Note: the PDK is modified. The flow below ran on ASAP7 with modified .lib files, in which the cells' delays, pin capacitances and power were randomly rescaled. The results are therefore not those of the original ASAP7. The other PDK files (.lef, .gds, wire RC) are unchanged.

File: src/rtl/cluster_size_finder.sv
// Two-stage S-bit cluster finder: marks every cluster seed in a frame, its size,
// optional splitting of long runs into chained clusters, and truncation accounting.
module cluster_size_finder #(
  parameter int MXSBITS   = 64,
  parameter int CNTB      = 3,
  parameter int MAXCHUNKS = 2
) (
  input  logic                    clock,
  input  logic                    reset_n,
  input  logic [MXSBITS-1:0]      sbits_i,
  input  logic                    valid_i,
  input  logic                    split_en_i,
  input  logic                    trunc_clr_i,
  output logic [MXSBITS-1:0]      seed_o,
  output logic [MXSBITS*CNTB-1:0] cnt_o,
  output logic                    valid_o,
  output logic                    trunc_o,
  output logic [15:0]             trunc_cnt_o
);

  localparam int MAXCNT = (2 ** CNTB) - 1;
  localparam int CHUNK  = MAXCNT + 1;
  localparam int LOOKB  = MAXCHUNKS * CHUNK;
  localparam int PADW   = LOOKB + MXSBITS + MAXCNT;

  logic [MXSBITS-1:0]      sbits_q, sbits_d;
  logic                    splitEn_q, splitEn_d;
  logic                    validS1_q;
  logic                    validS2_q;
  logic [MXSBITS-1:0]      seed_q, seed_d;
  logic [MXSBITS*CNTB-1:0] cnt_q, cnt_d;
  logic                    trunc_q, trunc_d;
  logic [15:0]             truncCnt_q, truncCnt_d;

  logic [MXSBITS-1:0]      seedVec;
  logic [MXSBITS*CNTB-1:0] cntVec;
  logic [MXSBITS-1:0]      truncVec;
  logic [PADW-1:0]         padded;

  // Zero guard bands at both ends make the frame edges behave as non-wrapping 0 pads.
  assign padded = {{MAXCNT{1'b0}}, sbits_q, {LOOKB{1'b0}}};

  for (genvar i = 0; i < MXSBITS; i++) begin : g_pad
    int   runOffset;
    int   fwdOnes;
    logic lookOn;
    logic fwdOn;
    logic padSeed;
    logic padTrunc;

    // Offset within the run saturates at LOOKB, enough to decide both split and truncation.
    always_comb begin
      runOffset = 0;
      fwdOnes   = 0;
      lookOn    = 1'b1;
      fwdOn     = 1'b1;
      for (int j = 1; j <= LOOKB; j++) begin
        lookOn = lookOn & padded[i + LOOKB - j];
        if (lookOn) runOffset = j;
      end
      for (int j = 1; j <= MAXCNT; j++) begin
        fwdOn = fwdOn & padded[i + LOOKB + j];
        if (fwdOn) fwdOnes = j;
      end
      padSeed  = 1'b0;
      padTrunc = 1'b0;
      if (padded[i + LOOKB]) begin
        if (splitEn_q) begin
          padSeed  = (runOffset < LOOKB) && ((runOffset % CHUNK) == 0);
          padTrunc = (runOffset >= LOOKB);
        end else begin
          padSeed  = (runOffset == 0);
          padTrunc = (runOffset >= CHUNK);
        end
      end
    end

    assign seedVec[i]                 = padSeed;
    assign truncVec[i]                = padTrunc;
    assign cntVec[i*CNTB +: CNTB]     = padSeed ? CNTB'(fwdOnes) : '0;
  end

  always_comb begin
    sbits_d   = valid_i ? sbits_i : '0;
    splitEn_d = valid_i & split_en_i;
    seed_d    = validS1_q ? seedVec : '0;
    cnt_d     = validS1_q ? cntVec : '0;
    trunc_d   = validS1_q & (|truncVec);
    truncCnt_d = truncCnt_q;
    // Clear wins over an increment landing on the same edge.
    if (trunc_clr_i) begin
      truncCnt_d = '0;
    end else if (trunc_d && (truncCnt_q != 16'hFFFF)) begin
      truncCnt_d = truncCnt_q + 16'd1;
    end
  end

  always_ff @(posedge clock) begin
    if (!reset_n) begin
      sbits_q    <= '0;
      splitEn_q  <= 1'b0;
      validS1_q  <= 1'b0;
      validS2_q  <= 1'b0;
      seed_q     <= '0;
      cnt_q      <= '0;
      trunc_q    <= 1'b0;
      truncCnt_q <= '0;
    end else begin
      sbits_q    <= sbits_d;
      splitEn_q  <= splitEn_d;
      validS1_q  <= valid_i;
      validS2_q  <= validS1_q;
      seed_q     <= seed_d;
      cnt_q      <= cnt_d;
      trunc_q    <= trunc_d;
      truncCnt_q <= truncCnt_d;
    end
  end

  assign seed_o      = seed_q;
  assign cnt_o       = cnt_q;
  assign valid_o     = validS2_q;
  assign trunc_o     = trunc_q;
  assign trunc_cnt_o = truncCnt_q;

endmodule
File: config.mk
export PLATFORM = asap7
export DESIGN_NAME = cluster_size_finder
export DESIGN_NICKNAME = d
export VERILOG_FILES = /design/src/rtl/cluster_size_finder.sv
export SDC_FILE = /design/constraint.sdc
export NUM_CORES = 1
export LEC_CHECK = 0
export ABC_AREA = 1
export BUFFER_PORTS_ARGS = -buffer_cell BUFx2_ASAP7_75t_R
export CAP_MARGIN = 20
export CORE_MARGIN = 1
export CORE_UTILIZATION = 51
export CORNER = WC
export DETAILED_ROUTE_END_ITERATION = 10
export PLACE_DENSITY_LB_ADDON = 0.15
export SLEW_MARGIN = 10
export SYNTH_ARGS = -nofsm -noshare
export SYNTH_HDL_FRONTEND = slang
export SYNTH_SLANG_ARGS = --single-unit
export WC_NLDM_LIB_FILES = /design/modified/asap7sc7p5t_AO_RVT_SS_nldm_211120.lib /design/modified/asap7sc7p5t_INVBUF_RVT_SS_nldm_220122.lib /design/modified/asap7sc7p5t_OA_RVT_SS_nldm_211120.lib /design/modified/asap7sc7p5t_SIMPLE_RVT_SS_nldm_211120.lib /design/modified/asap7sc7p5t_SEQ_RVT_SS_nldm_220123.lib
File: constraint.sdc
# times in ps, capacitances in fF
create_clock -name clock -period 690 [get_ports clock]
set_input_delay 138 -clock clock [delete_from_list [all_inputs] [get_ports clock]]
set_output_delay 138 -clock clock [all_outputs]
set_load 1 [all_outputs]
File: asap7_excerpts/config.mk
# Some lines of asap7/config.mk
# A value set with ?= is a default, which the design's own settings replace.
export DONT_USE_CELLS          = *x1p*_ASAP7* *xp*_ASAP7*
export DONT_USE_CELLS          += SDF* ICG*
export PLACE_DENSITY ?= 0.60
export MIN_ROUTING_LAYER       ?= M2
export MIN_CLK_ROUTING_LAYER   ?= M4
export MAX_ROUTING_LAYER       ?= M7
File: asap7_excerpts/tech.lef
# Some lines of asap7/lef/asap7_tech_1x_201209.lef
LAYER M2
  TYPE ROUTING ;
  DIRECTION HORIZONTAL ;
  WIDTH 0.018 ;
  PITCH 0.045 0.036 ;
END M2
LAYER M3
  TYPE ROUTING ;
  DIRECTION VERTICAL ;
  PITCH 0.036 ;
  WIDTH 0.018 ;
END M3
LAYER M4
  TYPE ROUTING ;
  DIRECTION HORIZONTAL ;
  PITCH 0.048 ;
  WIDTH 0.024 ;
END M4
LAYER M5
  TYPE ROUTING ;
  DIRECTION VERTICAL ;
  PITCH 0.048 ;
  WIDTH 0.024 ;
END M5
LAYER M6
  TYPE ROUTING ;
  DIRECTION HORIZONTAL ;
  PITCH 0.064 ;
  WIDTH 0.032 ;
END M6
LAYER M7
  TYPE ROUTING ;
  DIRECTION VERTICAL ;
  PITCH 0.064 ;
  WIDTH 0.032 ;
  TYPE ROUTING ;
  DIRECTION VERTICAL ;
END M7
# Some lines of asap7/lef/asap7sc7p5t_28_R_1x_220121a.lef
SITE asap7sc7p5t
  CLASS CORE ;
  SIZE 0.054 BY 0.270 ;
END asap7sc7p5t
File: asap7_excerpts/setRC.tcl
# Some lines of asap7/setRC.tcl
# Resistance in kohm and capacitance in fF, per um of wire. Final timing uses extracted values instead.
set_layer_rc -layer M2 -resistance 4.62311E-02 -capacitance 1.84542E-01
set_layer_rc -layer M3 -resistance 3.63251E-02 -capacitance 1.53955E-01
set_layer_rc -layer M4 -resistance 2.03083E-02 -capacitance 1.89434E-01
set_layer_rc -layer M5 -resistance 1.93005E-02 -capacitance 1.71593E-01
set_layer_rc -layer M6 -resistance 1.18619E-02 -capacitance 1.76146E-01
set_layer_rc -layer M7 -resistance 1.25311E-02 -capacitance 1.47030E-01
set_wire_rc -signal -resistance 3.23151E-02 -capacitance 1.73323E-01
set_wire_rc -clock -resistance 5.13971E-02 -capacitance 1.44549E-01
File: asap7_excerpts/modified/cells.lib
/* modified .lib (not the original values) */
/* Excerpt of the modified library that the flow read. Cells: for some kinds of gate, the type with
   the most total area after synthesis. Some cells of the worst setup path after synthesis are
   included. Delay tables are given for some arcs of that path, cut to the rows and columns near its
   slews and loads. The other tables are samples, cut to their first index points. All files have
   the units and conditions of the first. Other cells, attributes and tables are omitted. */
/* /design/modified/asap7sc7p5t_AO_RVT_SS_nldm_211120.lib (modified) */
library (asap7sc7p5t_AO_RVT_SS_nldm_211120) {
  delay_model : table_lookup;
  capacitive_load_unit (1,ff);
  leakage_power_unit : "1pW";
  time_unit : "1ps";
  voltage_unit : "1V";
  nom_voltage : 0.63;
  lu_table_template (delay_template_7x7_x1) {
    variable_1 : input_net_transition;
    variable_2 : total_output_net_capacitance;
  }
  cell (AO21x1_ASAP7_75t_R) {
    area : 0.08748;
    leakage_power () {
      value : 813.741;
    }
    pin (Y) {
      direction : output;
      function : "(A1 * A2) + (B)";
      max_capacitance : 46.08;
    }
    pin (A1) {
      direction : input;
      capacitance : 0.555666;
    }
    pin (A2) {
      direction : input;
      capacitance : 0.570512;
    }
    pin (B) {
      direction : input;
      capacitance : 0.571472;
    }
  }
  cell (AOI21x1_ASAP7_75t_R) {
    area : 0.11664;
    pin (Y) {
      direction : output;
      function : "(!A1 * !B) + (!A2 * !B)";
      max_capacitance : 23.04;
      timing () {
        related_pin : "A1";
        timing_sense : negative_unate;
        timing_type : combinational;
        cell_fall (delay_template_7x7_x1) {
          index_1 ("20, 40, 80");
          index_2 ("0.36, 0.72, 1.44");
          values ( \
            "14.2371, 16.1375, 19.4814", \
            "18.6197, 21.2186, 25.6059", \
            "24.5218, 27.9715, 34.0456" \
          );
        }
      }
    }
    pin (A1) {
      direction : input;
      capacitance : 1.11181;
    }
    pin (A2) {
      direction : input;
      capacitance : 0.95618;
    }
    pin (B) {
      direction : input;
      capacitance : 1.15166;
    }
  }
}
/* /design/modified/asap7sc7p5t_INVBUF_RVT_SS_nldm_220122.lib (modified) */
library (asap7sc7p5t_INVBUF_RVT_SS_nldm_211120) {
  lu_table_template (delay_template_7x7_x1) {
    variable_1 : input_net_transition;
    variable_2 : total_output_net_capacitance;
  }
  power_lut_template (power_template_7x7_x1) {
    variable_1 : input_transition_time;
    variable_2 : total_output_net_capacitance;
  }
  cell (BUFx2_ASAP7_75t_R) {
    area : 0.0729;
    leakage_power () {
      value : 1225.84;
    }
    pin (Y) {
      direction : output;
      function : "A";
      max_capacitance : 92.16;
    }
    pin (A) {
      direction : input;
      capacitance : 0.39507;
    }
  }
  cell (BUFx6f_ASAP7_75t_R) {
    area : 0.1458;
    pin (Y) {
      direction : output;
      function : "A";
      max_capacitance : 184.32;
      timing () {
        related_pin : "A";
        timing_sense : positive_unate;
        timing_type : combinational;
        cell_rise (delay_template_7x7_x1) {
          index_1 ("80, 160");
          index_2 ("5.76, 11.52");
          values ( \
            "45.89, 52.7456", \
            "59.2984, 66.3618" \
          );
        }
      }
    }
    pin (A) {
      direction : input;
      capacitance : 0.873007;
    }
  }
  cell (INVx1_ASAP7_75t_R) {
    area : 0.04374;
    leakage_power () {
      value : 360.651;
    }
    pin (Y) {
      direction : output;
      function : "!A";
      max_capacitance : 46.08;
      timing () {
        related_pin : "A";
        timing_sense : negative_unate;
        timing_type : combinational;
        cell_rise (delay_template_7x7_x1) {
          index_1 ("80, 160");
          index_2 ("2.88, 5.76");
          values ( \
            "89.364, 126.264", \
            "120.493, 172.235" \
          );
        }
      }
      internal_power () {
        related_pin : "A";
        rise_power (power_template_7x7_x1) {
          index_1 ("5, 10, 20");
          index_2 ("0.72, 1.44, 2.88");
          values ( \
            "0.0882081, 0.0895698, 0.0905378", \
            "0.0856866, 0.0876275, 0.0887686", \
            "0.0827973, 0.0841392, 0.0855692" \
          );
        }
      }
    }
    pin (A) {
      direction : input;
      capacitance : 0.474588;
    }
  }
}
/* /design/modified/asap7sc7p5t_OA_RVT_SS_nldm_211120.lib (modified) */
library (asap7sc7p5t_OA_RVT_SS_nldm_211120) {
  lu_table_template (delay_template_7x7_x1) {
    variable_1 : input_net_transition;
    variable_2 : total_output_net_capacitance;
  }
  cell (OA211x2_ASAP7_75t_R) {
    area : 0.11664;
    leakage_power () {
      value : 1099.91;
    }
    pin (Y) {
      direction : output;
      function : "(A1 * B * C) + (A2 * B * C)";
      max_capacitance : 92.16;
      timing () {
        related_pin : "A1";
        timing_sense : positive_unate;
        timing_type : combinational;
        cell_rise (delay_template_7x7_x1) {
          index_1 ("5, 10, 20");
          index_2 ("1.44, 2.88");
          values ( \
            "41.6173, 48.7942", \
            "43.1435, 50.3029", \
            "46.401, 53.5812" \
          );
        }
      }
    }
    pin (A1) {
      direction : input;
      capacitance : 0.380115;
    }
    pin (A2) {
      direction : input;
      capacitance : 0.404379;
    }
    pin (B) {
      direction : input;
      capacitance : 0.306551;
    }
    pin (C) {
      direction : input;
      capacitance : 0.315131;
    }
  }
}
/* /design/modified/asap7sc7p5t_SIMPLE_RVT_SS_nldm_211120.lib (modified) */
library (asap7sc7p5t_SIMPLE_RVT_SS_nldm_211120) {
  lu_table_template (delay_template_7x7_x1) {
    variable_1 : input_net_transition;
    variable_2 : total_output_net_capacitance;
  }
  power_lut_template (power_template_7x7_x1) {
    variable_1 : input_transition_time;
    variable_2 : total_output_net_capacitance;
  }
  cell (AND3x1_ASAP7_75t_R) {
    area : 0.08748;
    leakage_power () {
      value : 738.822;
    }
    pin (Y) {
      direction : output;
      function : "(A * B * C)";
      max_capacitance : 46.08;
      timing () {
        related_pin : "A";
        timing_sense : positive_unate;
        timing_type : combinational;
        cell_rise (delay_template_7x7_x1) {
          index_1 ("5, 10, 20");
          index_2 ("0.72, 1.44");
          values ( \
            "48.8681, 57.758", \
            "50.7127, 59.5502", \
            "54.941, 63.8044" \
          );
        }
      }
    }
    pin (A) {
      direction : input;
      capacitance : 0.521235;
    }
    pin (B) {
      direction : input;
      capacitance : 0.485576;
    }
    pin (C) {
      direction : input;
      capacitance : 0.484826;
    }
  }
  cell (NAND2x1_ASAP7_75t_R) {
    area : 0.08748;
    leakage_power () {
      value : 530.348;
    }
    pin (Y) {
      direction : output;
      function : "(!A) + (!B)";
      max_capacitance : 46.08;
      timing () {
        related_pin : "A";
        timing_sense : negative_unate;
        timing_type : combinational;
        cell_fall (delay_template_7x7_x1) {
          index_1 ("80, 160");
          index_2 ("0.72, 1.44");
          values ( \
            "29.8569, 36.7948", \
            "36.953, 46.896" \
          );
        }
      }
    }
    pin (A) {
      direction : input;
      capacitance : 0.878654;
    }
    pin (B) {
      direction : input;
      capacitance : 0.878222;
    }
  }
  cell (NOR2x1_ASAP7_75t_R) {
    area : 0.08748;
    leakage_power () {
      value : 1068.5;
    }
    pin (Y) {
      direction : output;
      function : "(!A * !B)";
      max_capacitance : 46.08;
      timing () {
        related_pin : "B";
        timing_sense : negative_unate;
        timing_type : combinational;
        cell_rise (delay_template_7x7_x1) {
          index_1 ("20, 40");
          index_2 ("0.72, 1.44, 2.88, 5.76");
          values ( \
            "18, 23.1593, 33.377, 53.4027", \
            "22.3376, 29.2795, 40.2867, 60.2944" \
          );
        }
      }
      internal_power () {
        related_pin : "B";
        rise_power (power_template_7x7_x1) {
          index_1 ("5, 10, 20");
          index_2 ("0.72, 1.44, 2.88");
          values ( \
            "0.14325, 0.145335, 0.14648", \
            "0.13941, 0.14191, 0.144002", \
            "0.136311, 0.138346, 0.141469" \
          );
        }
      }
    }
    pin (A) {
      direction : input;
      capacitance : 0.695752;
    }
    pin (B) {
      direction : input;
      capacitance : 0.707184;
    }
  }
  cell (NOR3x2_ASAP7_75t_R) {
    area : 0.2916;
    pin (Y) {
      direction : output;
      function : "(!A * !B * !C)";
      max_capacitance : 92.16;
      timing () {
        related_pin : "B";
        timing_sense : negative_unate;
        timing_type : combinational;
        cell_rise (delay_template_7x7_x1) {
          index_1 ("20, 40");
          index_2 ("1.44, 2.88");
          values ( \
            "22.9509, 28.1397", \
            "26.9315, 33.0075" \
          );
        }
      }
    }
    pin (A) {
      direction : input;
      capacitance : 1.85255;
    }
    pin (B) {
      direction : input;
      capacitance : 1.80322;
    }
    pin (C) {
      direction : input;
      capacitance : 1.65776;
    }
  }
  cell (OR3x1_ASAP7_75t_R) {
    area : 0.08748;
    leakage_power () {
      value : 1153.67;
    }
    pin (Y) {
      direction : output;
      function : "(A) + (B) + (C)";
      max_capacitance : 46.08;
      timing () {
        related_pin : "A";
        timing_sense : positive_unate;
        timing_type : combinational;
        cell_rise (delay_template_7x7_x1) {
          index_1 ("5, 10");
          index_2 ("0.72, 1.44");
          values ( \
            "26.3736, 33.0549", \
            "28.7645, 35.4788" \
          );
        }
      }
    }
    pin (A) {
      direction : input;
      capacitance : 0.439343;
    }
    pin (B) {
      direction : input;
      capacitance : 0.408722;
    }
    pin (C) {
      direction : input;
      capacitance : 0.409139;
    }
  }
  cell (TIELOx1_ASAP7_75t_R) {
    area : 0.04374;
    leakage_power () {
      value : 1.41218;
    }
    pin (L) {
      direction : output;
      function : "0";
    }
  }
  cell (XOR2x2_ASAP7_75t_R) {
    area : 0.16038;
    leakage_power () {
      value : 3357.36;
    }
    pin (Y) {
      direction : output;
      function : "(A * !B) + (!A * B)";
      max_capacitance : 92.16;
      timing () {
        related_pin : "A";
        timing_sense : positive_unate;
        timing_type : combinational;
        when : "!B";
        cell_rise (delay_template_7x7_x1) {
          index_1 ("5, 10, 20");
          index_2 ("1.44, 2.88, 5.76");
          values ( \
            "42.1156, 49.9, 63.3125", \
            "43.9726, 51.7404, 65.1434", \
            "47.1717, 54.9392, 68.3206" \
          );
        }
      }
    }
    pin (A) {
      direction : input;
      capacitance : 0.8642;
    }
    pin (B) {
      direction : input;
      capacitance : 0.919179;
    }
  }
}
/* /design/modified/asap7sc7p5t_SEQ_RVT_SS_nldm_220123.lib (modified) */
library (asap7sc7p5t_SEQ_RVT_SS_nldm_220123) {
  lu_table_template (delay_template_7x7) {
    variable_1 : input_net_transition;
    variable_2 : total_output_net_capacitance;
  }
  power_lut_template (passive_power_template_7x1) {
    variable_1 : input_transition_time;
  }
  cell (DFFHQNx1_ASAP7_75t_R) {
    area : 0.2916;
    leakage_power () {
      value : 1983.39;
    }
    pin (QN) {
      direction : output;
      function : "IQN";
      max_capacitance : 46.08;
      timing () {
        related_pin : "CLK";
        timing_sense : non_unate;
        timing_type : rising_edge;
        cell_fall (delay_template_7x7) {
          index_1 ("5, 10, 20");
          index_2 ("1.44, 2.88, 5.76, 11.52");
          values ( \
            "112.787, 131.881, 159.679, 205.229", \
            "115.428, 134.541, 162.346, 207.889", \
            "120.711, 139.81, 167.627, 213.09" \
          );
        }
      }
    }
    pin (CLK) {
      direction : input;
      capacitance : 0.393041;
      internal_power () {
        when : "(!D * !QN)";
        fall_power (passive_power_template_7x1) {
          index_1 ("5, 10, 20");
          values ( \
            "0.279807, 0.278503, 0.275963" \
          );
        }
      }
    }
    pin (D) {
      direction : input;
      capacitance : 0.461759;
    }
    ff (IQN,IQNN) {
      clocked_on : "CLK";
      next_state : "!D";
    }
  }
}
# results with the modified .lib
# Word-level counts from Yosys, hierarchy flattened
# Index checks and enable logic that the tools add are counted.
[word_totals]
register_bits = 337
latch_bits = 0
ram_bits = 0
rom_bits = 0
inputBits = 69
wordCells = 3283
mem_count = 0
[classes]
n_addsub = 1
multipliers = 0
div_mod_pow = 0
n_lt_le_gt_ge = 189
n_eq_ne = 1
n_shift = 0
muxes = 1498
n_bitwise = 1192
reduce_logical = 326
[op_table]
columns = ["cell", "count"]
rows = [
  ["32-bit two-way mux", 819],
  ["32-bit logical NOT", 126],
  ["32-bit by 5-bit >= comparator with 1-bit output, second input constant", 63],
  ["32-bit by 6-bit >= comparator with 1-bit output, second input constant", 63],
  ["32-bit by 6-bit less-than comparator with 1-bit output, second input constant", 63],
  ["1-bit AND", 1182],
  ["3-bit two-way mux", 350],
  ["1-bit two-way mux", 316],
  ["3-bit OR reduction", 65],
  ["3-bit AND reduction", 64],
  ["1-bit logical AND", 64],
  ["63-bit OR reduction", 1],
  ["2-bit two-way mux", 13],
  ["16-bit by 1-bit adder with 16-bit output, second input constant", 1],
  ["16-bit inequality test, second input constant", 1],
  ["2-bit OR reduction", 4],
  ["1-bit inverter", 6],
  ["1-bit AND, first input constant", 4],
  ["2-bit AND reduction", 2],
]

# Depth between registers and ports, before layout
[logic_depth]
depth_word = 25
mapped_depth = 17

# Worst setup path after synthesis
# OpenSTA, ideal clock, no wires.
[synth_timing]
kind = "reg-to-reg"
startpoint = "register sbits_q[38]"
endpoint = "register truncCnt_q[3] (netlist: trunc_cnt_o[3])"
arrival_ps = 672.5
setup_slack_ps = -26.2
path_stages_with_launch = 15
path_buffers = 1
synth_period_minus_slack_ps = 716.2
cell_sequence = "DFFHQNx1 INVx1 NAND2x1 NOR2x1 AOI21x1 NOR2x1 NOR2x1 NAND2x1 NOR3x1 NAND2x1 NOR2x1 AOI21x1 BUFx6f AOI21x1 NOR3x2"
[synth_via]
elab_chain_cells = 22
[synth_lines]
columns = ["element", "line", "source"]
rows = [
  ["start, declared", "26", "logic [MXSBITS-1:0] sbits_q, sbits_d;"],
  ["start signal, assigned", "109", "sbits_q <= sbits_d;"],
  ["1-bit two-way mux / 1-bit AND (equally long branches)", "59, 58", ""],
  ["32-bit two-way mux / 1-bit AND (equally long branches) (14 in a row)", "59, 58", ""],
  ["32-bit two-way mux", "59", "if (lookOn) runOffset = j;"],
  ["32-bit by 5-bit >= comparator with 1-bit output / 32-bit by 6-bit >= comparator with 1-bit output (equally long branches)", "73, 70", ""],
  ["1-bit two-way mux", "68", "if (splitEn_q) begin"],
  ["1-bit two-way mux", "67", "if (padded[i + LOOKB]) begin"],
  ["63-bit OR reduction *", "88", "trunc_d = validS1_q & (|truncVec);"],
  ["1-bit AND *", "88", ""],
  ["1-bit logical AND *", "93", "end else if (trunc_d && (truncCnt_q != 16'hFFFF)) begin"],
  ["end signal, assigned", "116", "truncCnt_q <= truncCnt_d;"],
  ["end, declared", "33", "logic [15:0] truncCnt_q, truncCnt_d;"],
]
# Every way passes the cells marked *; elsewhere a longest branch is shown, timed or not.
# A chain may end at the register's enable or synchronous reset.

# Final worst setup path
[layout_timing]
startpoint = "register sbits_q[23]"
endpoint = "register truncCnt_q[12] (netlist: trunc_cnt_o[12])"
# Same word-level chain as after synthesis.

# Use of the excerpt's cells after synthesis
[synth_cells_by_type]
columns = ["lib_cell", "count", "total_area_um2"]
rows = [
  ["DFFHQNx1", 333, 97.103],
  ["INVx1", 430, 18.808],
  ["NOR2x1", 215, 18.808],
  ["AND3x1", 167, 14.609],
  ["BUFx2", 157, 11.445],
  ["OA211x2", 82, 9.564],
  ["NAND2x1", 100, 8.748],
  ["AO21x1", 71, 6.211],
  ["AOI21x1", 40, 4.666],
  ["NOR3x2", 14, 4.082],
  ["XOR2x2", 11, 1.764],
  ["OR3x1", 20, 1.750],
  ["BUFx6f", 9, 1.312],
  ["TIELOx1", 1, 0.044],
  ["other types (27)", 360, 43.069],
  ["total", 2010, 241.984],
]

# Slew, load and delay along the worst setup path after synthesis
# OpenSTA, ideal clock, no wires.
[synth_launch]
kind = "reg-to-reg"
launch_clock_arrival_ps = 0.0
[synth_path_arcs]
columns = ["lib_cell", "arc", "edge_in_out", "in_slew_ps", "load_fF", "arc_delay_ps"]
rows = [
  ["DFFHQNx1", "CLK to QN", "rise to fall", 0.0, 3.54, 135.6],
  ["INVx1", "A to Y", "fall to rise", 89.2, 4.42, 113.6],
  ["NAND2x1", "A to Y", "rise to fall", 146.1, 1.10, 40.7],
  ["NOR2x1", "A to Y", "fall to rise", 42.9, 3.34, 44.9],
  ["AOI21x1", "A1 to Y", "rise to fall", 65.7, 0.71, 25.4],
  ["NOR2x1", "B to Y", "fall to rise", 27.4, 1.54, 26.1],
  ["NOR2x1", "A to Y", "rise to fall", 34.9, 0.88, 25.1],
  ["NAND2x1", "B to Y", "fall to rise", 24.0, 0.92, 25.6],
  ["NOR3x1", "A to Y", "rise to fall", 35.4, 0.85, 24.3],
  ["NAND2x1", "A to Y", "fall to rise", 28.9, 0.71, 29.7],
  ["NOR2x1", "B to Y", "rise to fall", 31.4, 0.95, 21.7],
  ["AOI21x1", "A2 to Y", "fall to rise", 23.1, 6.61, 57.7],
  ["BUFx6f", "A to Y", "rise to rise", 111.2, 10.42, 56.7],
  ["AOI21x1", "A2 to Y", "rise to fall", 33.5, 1.80, 23.0],
  ["NOR3x2", "B to Y", "fall to rise", 36.8, 0.46, 22.3],
]
[synth_path_end]
arrival_ps = 672.5
t_required_ps = 646.3
setup_slack_ps = -26.2

# results with the modified .lib
==> results.yml <==
outcome:
  status: "finished with violations"
  failed_checks: "negative setup slack"
drt:
  via_per_inst: 6.969
  drtIter0Drc: 385
  postRouteAntennaNets: 0
  vias: 17810
  dr.pass1.iters: 4
  wl_per_cell_um: 2.495
  wirelength_mm: 6.376
  drcViolationCount: 0
place:
  place_hpwl_mm: 5.108
  place_inst: 2471
  io_buffers: 335
  pre_cts_ws_ps: -50.09
  globalplace.congestion: 0.6149
grt:
  grt_remaining_overflow: 0
  grt_pass1_vias: 16390
  grt_util_all_layers: 0.1318
  grt_max_degree: 68
  grt_pass1_wl_mm: 9.379
timing:
  hold_viol: 0
  worst_pin_slew_ps: 265.3
  fmax_ghz: 1.444
  slew_headroom: 0.1709
  layout_setup_ws_ps: -2.649
  drv_slew: 0
  setup_viol: 5
  fin_crit_ps: 692.6
  fin_skew_ps: 15.18
  fin_crit_sh: 1.004
  rsz0062_at_grt: "yes"
worst_setup_path:
  reg2reg_depth: 14
  startpoint: "sbits_q[23]"
  critPathArrivalTime_ps: 778
  path_max_fanout: 7
  required_ps: 775
  r2r-end: "trunc_cnt_o[12]"
  worst_setup_path_start_kind: "flip-flop"
  r2r_start: "sbits_q[23]"
  crit_end: "trunc_cnt_o[12]"
  endpoint_kind: "flip-flop"
  crit_type: "reg2reg"
  reg2reg_slack_ps: -3
logic_synthesis:
  synth_area_sq_um: 242.0
  yosys.area.top_type_share: 0.4013
  synth.area.top_cells: "DFFHQNx1, INVx1, NOR2x1, AND3x1, BUFx2"
  ys_seq_elements: 333
  synth.avg_cell_area_sq_um: 0.1204
  yosysSeqAreaShare: 0.4013
  ys.warnings.count: 1
  yosys.area.top_type: "DFFHQNx1"
  yosysUniqueCellTypes: 41
  syn_inst: 2010
floorplan:
  core_sq_um: 468.9
  fp.dieH_um: 23.78
  fp-row-count: 80
  pin_count: 343
  dieArea_sq_um: 565.6
  dieWidth_um: 23.78
  initial_utilization: 0.5161
clocking:
  cts.sinks: 333
  cts-root-buf: "BUFx8"
  clk_pin_slew_ps: 23
  cts_tree: "built"
  cts_made_buffers: 21
  htreeDepth: 1
  clockBufferDepth: 3
  clkLatencyLatePin_ps: 128
worst_hold_path:
  hold_path.class: "in2reg"
final_layout:
  area_delta_synth_final_pct: 22.77
  fin_nets: 2449
  diodes: 0
  finalNonFillerCells: 2555
  drive_gt1_frac: 0.3812
flow_run:
  max_cap_violations: 0
power_and_ir_drop:
  p_leak_nw: 2744
  vdd_drop_max_v: 0.001667
  powerDensity_nw_per_um2: 1978
[worst max-delay path, stage by stage, from the launching register on]
cell	delay, ps
DFFHQNx1	144
NOR2x2	59
NAND2x2	43
BUFx6f	34
INVx1	36
NAND2x1	51
AOI211x1	36
NOR3x1	36
INVx1	35
NOR2x1	27
AOI21x1	38
BUFx6f	45
AOI21x1	19
NOR2x1	25
NOR2x1	17
[synth_stat cells (all sizes together)]
cell type  count
NAND3          9
OR3           20
DFFHQN       333
AOI211         3
OR4            3
INV          459
OA211         82
AOI21         40
OA31           1
AND3         167
OAI22          2
AND5           3
XOR2          11
OAI21         42
AND2          43
NAND2        119
AO32          11
NOR2         247
OA21          44
OR2            1
AND4          13
TIELO          1
NOR3          74
BUF          198
AOI221         2
AOI22          6
AO22           5
AO21          71
[state kept, by name, indices dropped and copies added, names as in the netlist]
signal,count
valid_o,1
sbits_q,64
splitEn_q,1
seed_o,64
cnt_o,185
trunc_cnt_o,16
validS1_q,1
trunc_o,1
[report_power, final]
group	internal (mW)	leakage, nW	switching (mW)
Clock	0.108	114	0.140
Sequential	0.283	535	0.00304
Combinational	0.0192	2100	0.0319
[per-stage QoR]
| step | power (mW) | hold slack (ps) | cell area (sq um) | setup TNS, ps | util |
|---|---|---|---|---|---|
| floorplan | 0.3277 | 124.6 | 242.3 | -149.6 | - |
| global placement | 0.3446 | 130.1 | 278.6 | -189.1 | 0.5941 |
| detailed placement | 0.3446 | 133.4 | 278.6 | -469.7 | 0.5941 |
| CTS | 0.5897 | 33.19 | 292.5 | 0 | 0.6239 |
| global route | 0.6064 | 32.20 | 297.1 | -255.2 | 0.6336 |
| finish | 0.5876 | 38.69 | 297.1 | -7.547 | 0.6336 |
[worst min path at each step]
stage / startpoint / end / depth (start not counted)
after floorplan: sbits_q[16] / cnt_o[45] / 2
after global placement: trunc_cnt_o[15] / trunc_cnt_o[15] / 1
after detailed placement: trunc_cnt_o[15] / trunc_cnt_o[15] / 1
after CTS: sbits_i[35] / sbits_q[35] / 2
after global routing: sbits_i[35] / sbits_q[35] / 2
final: sbits_i[48] / sbits_q[48] / 2
[cell usage in the layout, fill, tap and decap left out, types with 32 or more instances in the layout]
master,n
OA21x2,44
OA211x2,82
DFFHQNx1,332
AOI21x1,40
AND3x1,167
NOR2x2,56
OAI21x1,42
BUFx2,335
NOR3x1,57
AND2x2,42
INVx1,411
INVx2,38
NAND2x1,87
NOR2x1,191
NAND2x2,32
BUFx6f,203
AO21x1,71
[metal layers]
layer	wire length (um)	global-route usage
M3	3082	0.2720
M4	656	0.03465
M6	0	0
M5	273	0.03329
M7	0	0
M2	2364	0.3022
[cell families after synthesis]
kind of cell	Yosys count	synth area share
DFF	333	0.4013
xor gates and xnor gates	11	0.007290
and+or+nand+nor	699	0.2992
other	1	0.0001808
buffers and inverters	657	0.1512
AOI/OAI and AO/OA	309	0.1409
[repair_timing]
| action | CTS | global route |
|---|---|---|
| hold buffers | 0 | 0 |
| gates cloned | 2 | 0 |
| setup buffers | 23 | 21 |
| setup endpoints to repair | 16 | 16 |
| gates resized for setup | 35 | 31 |
| pin swaps | 14 | 25 |
[final cells by class]
class                           instances  area [sq um]
Fill cell                            2555         171.8
Multi-Input combinational cell       1019         110.8
Sequential cell                       333         97.13
Timing Repair Buffer                  538         54.05
Inverter                              459         21.10
Clock buffer                           29         7.727
Tap cell                              160         4.666
Clock inverter                          9         1.210
Tie cell                                7        0.3062
Timing Repair inverter                  1        0.1021
Power figures use the tool's default switching activity.
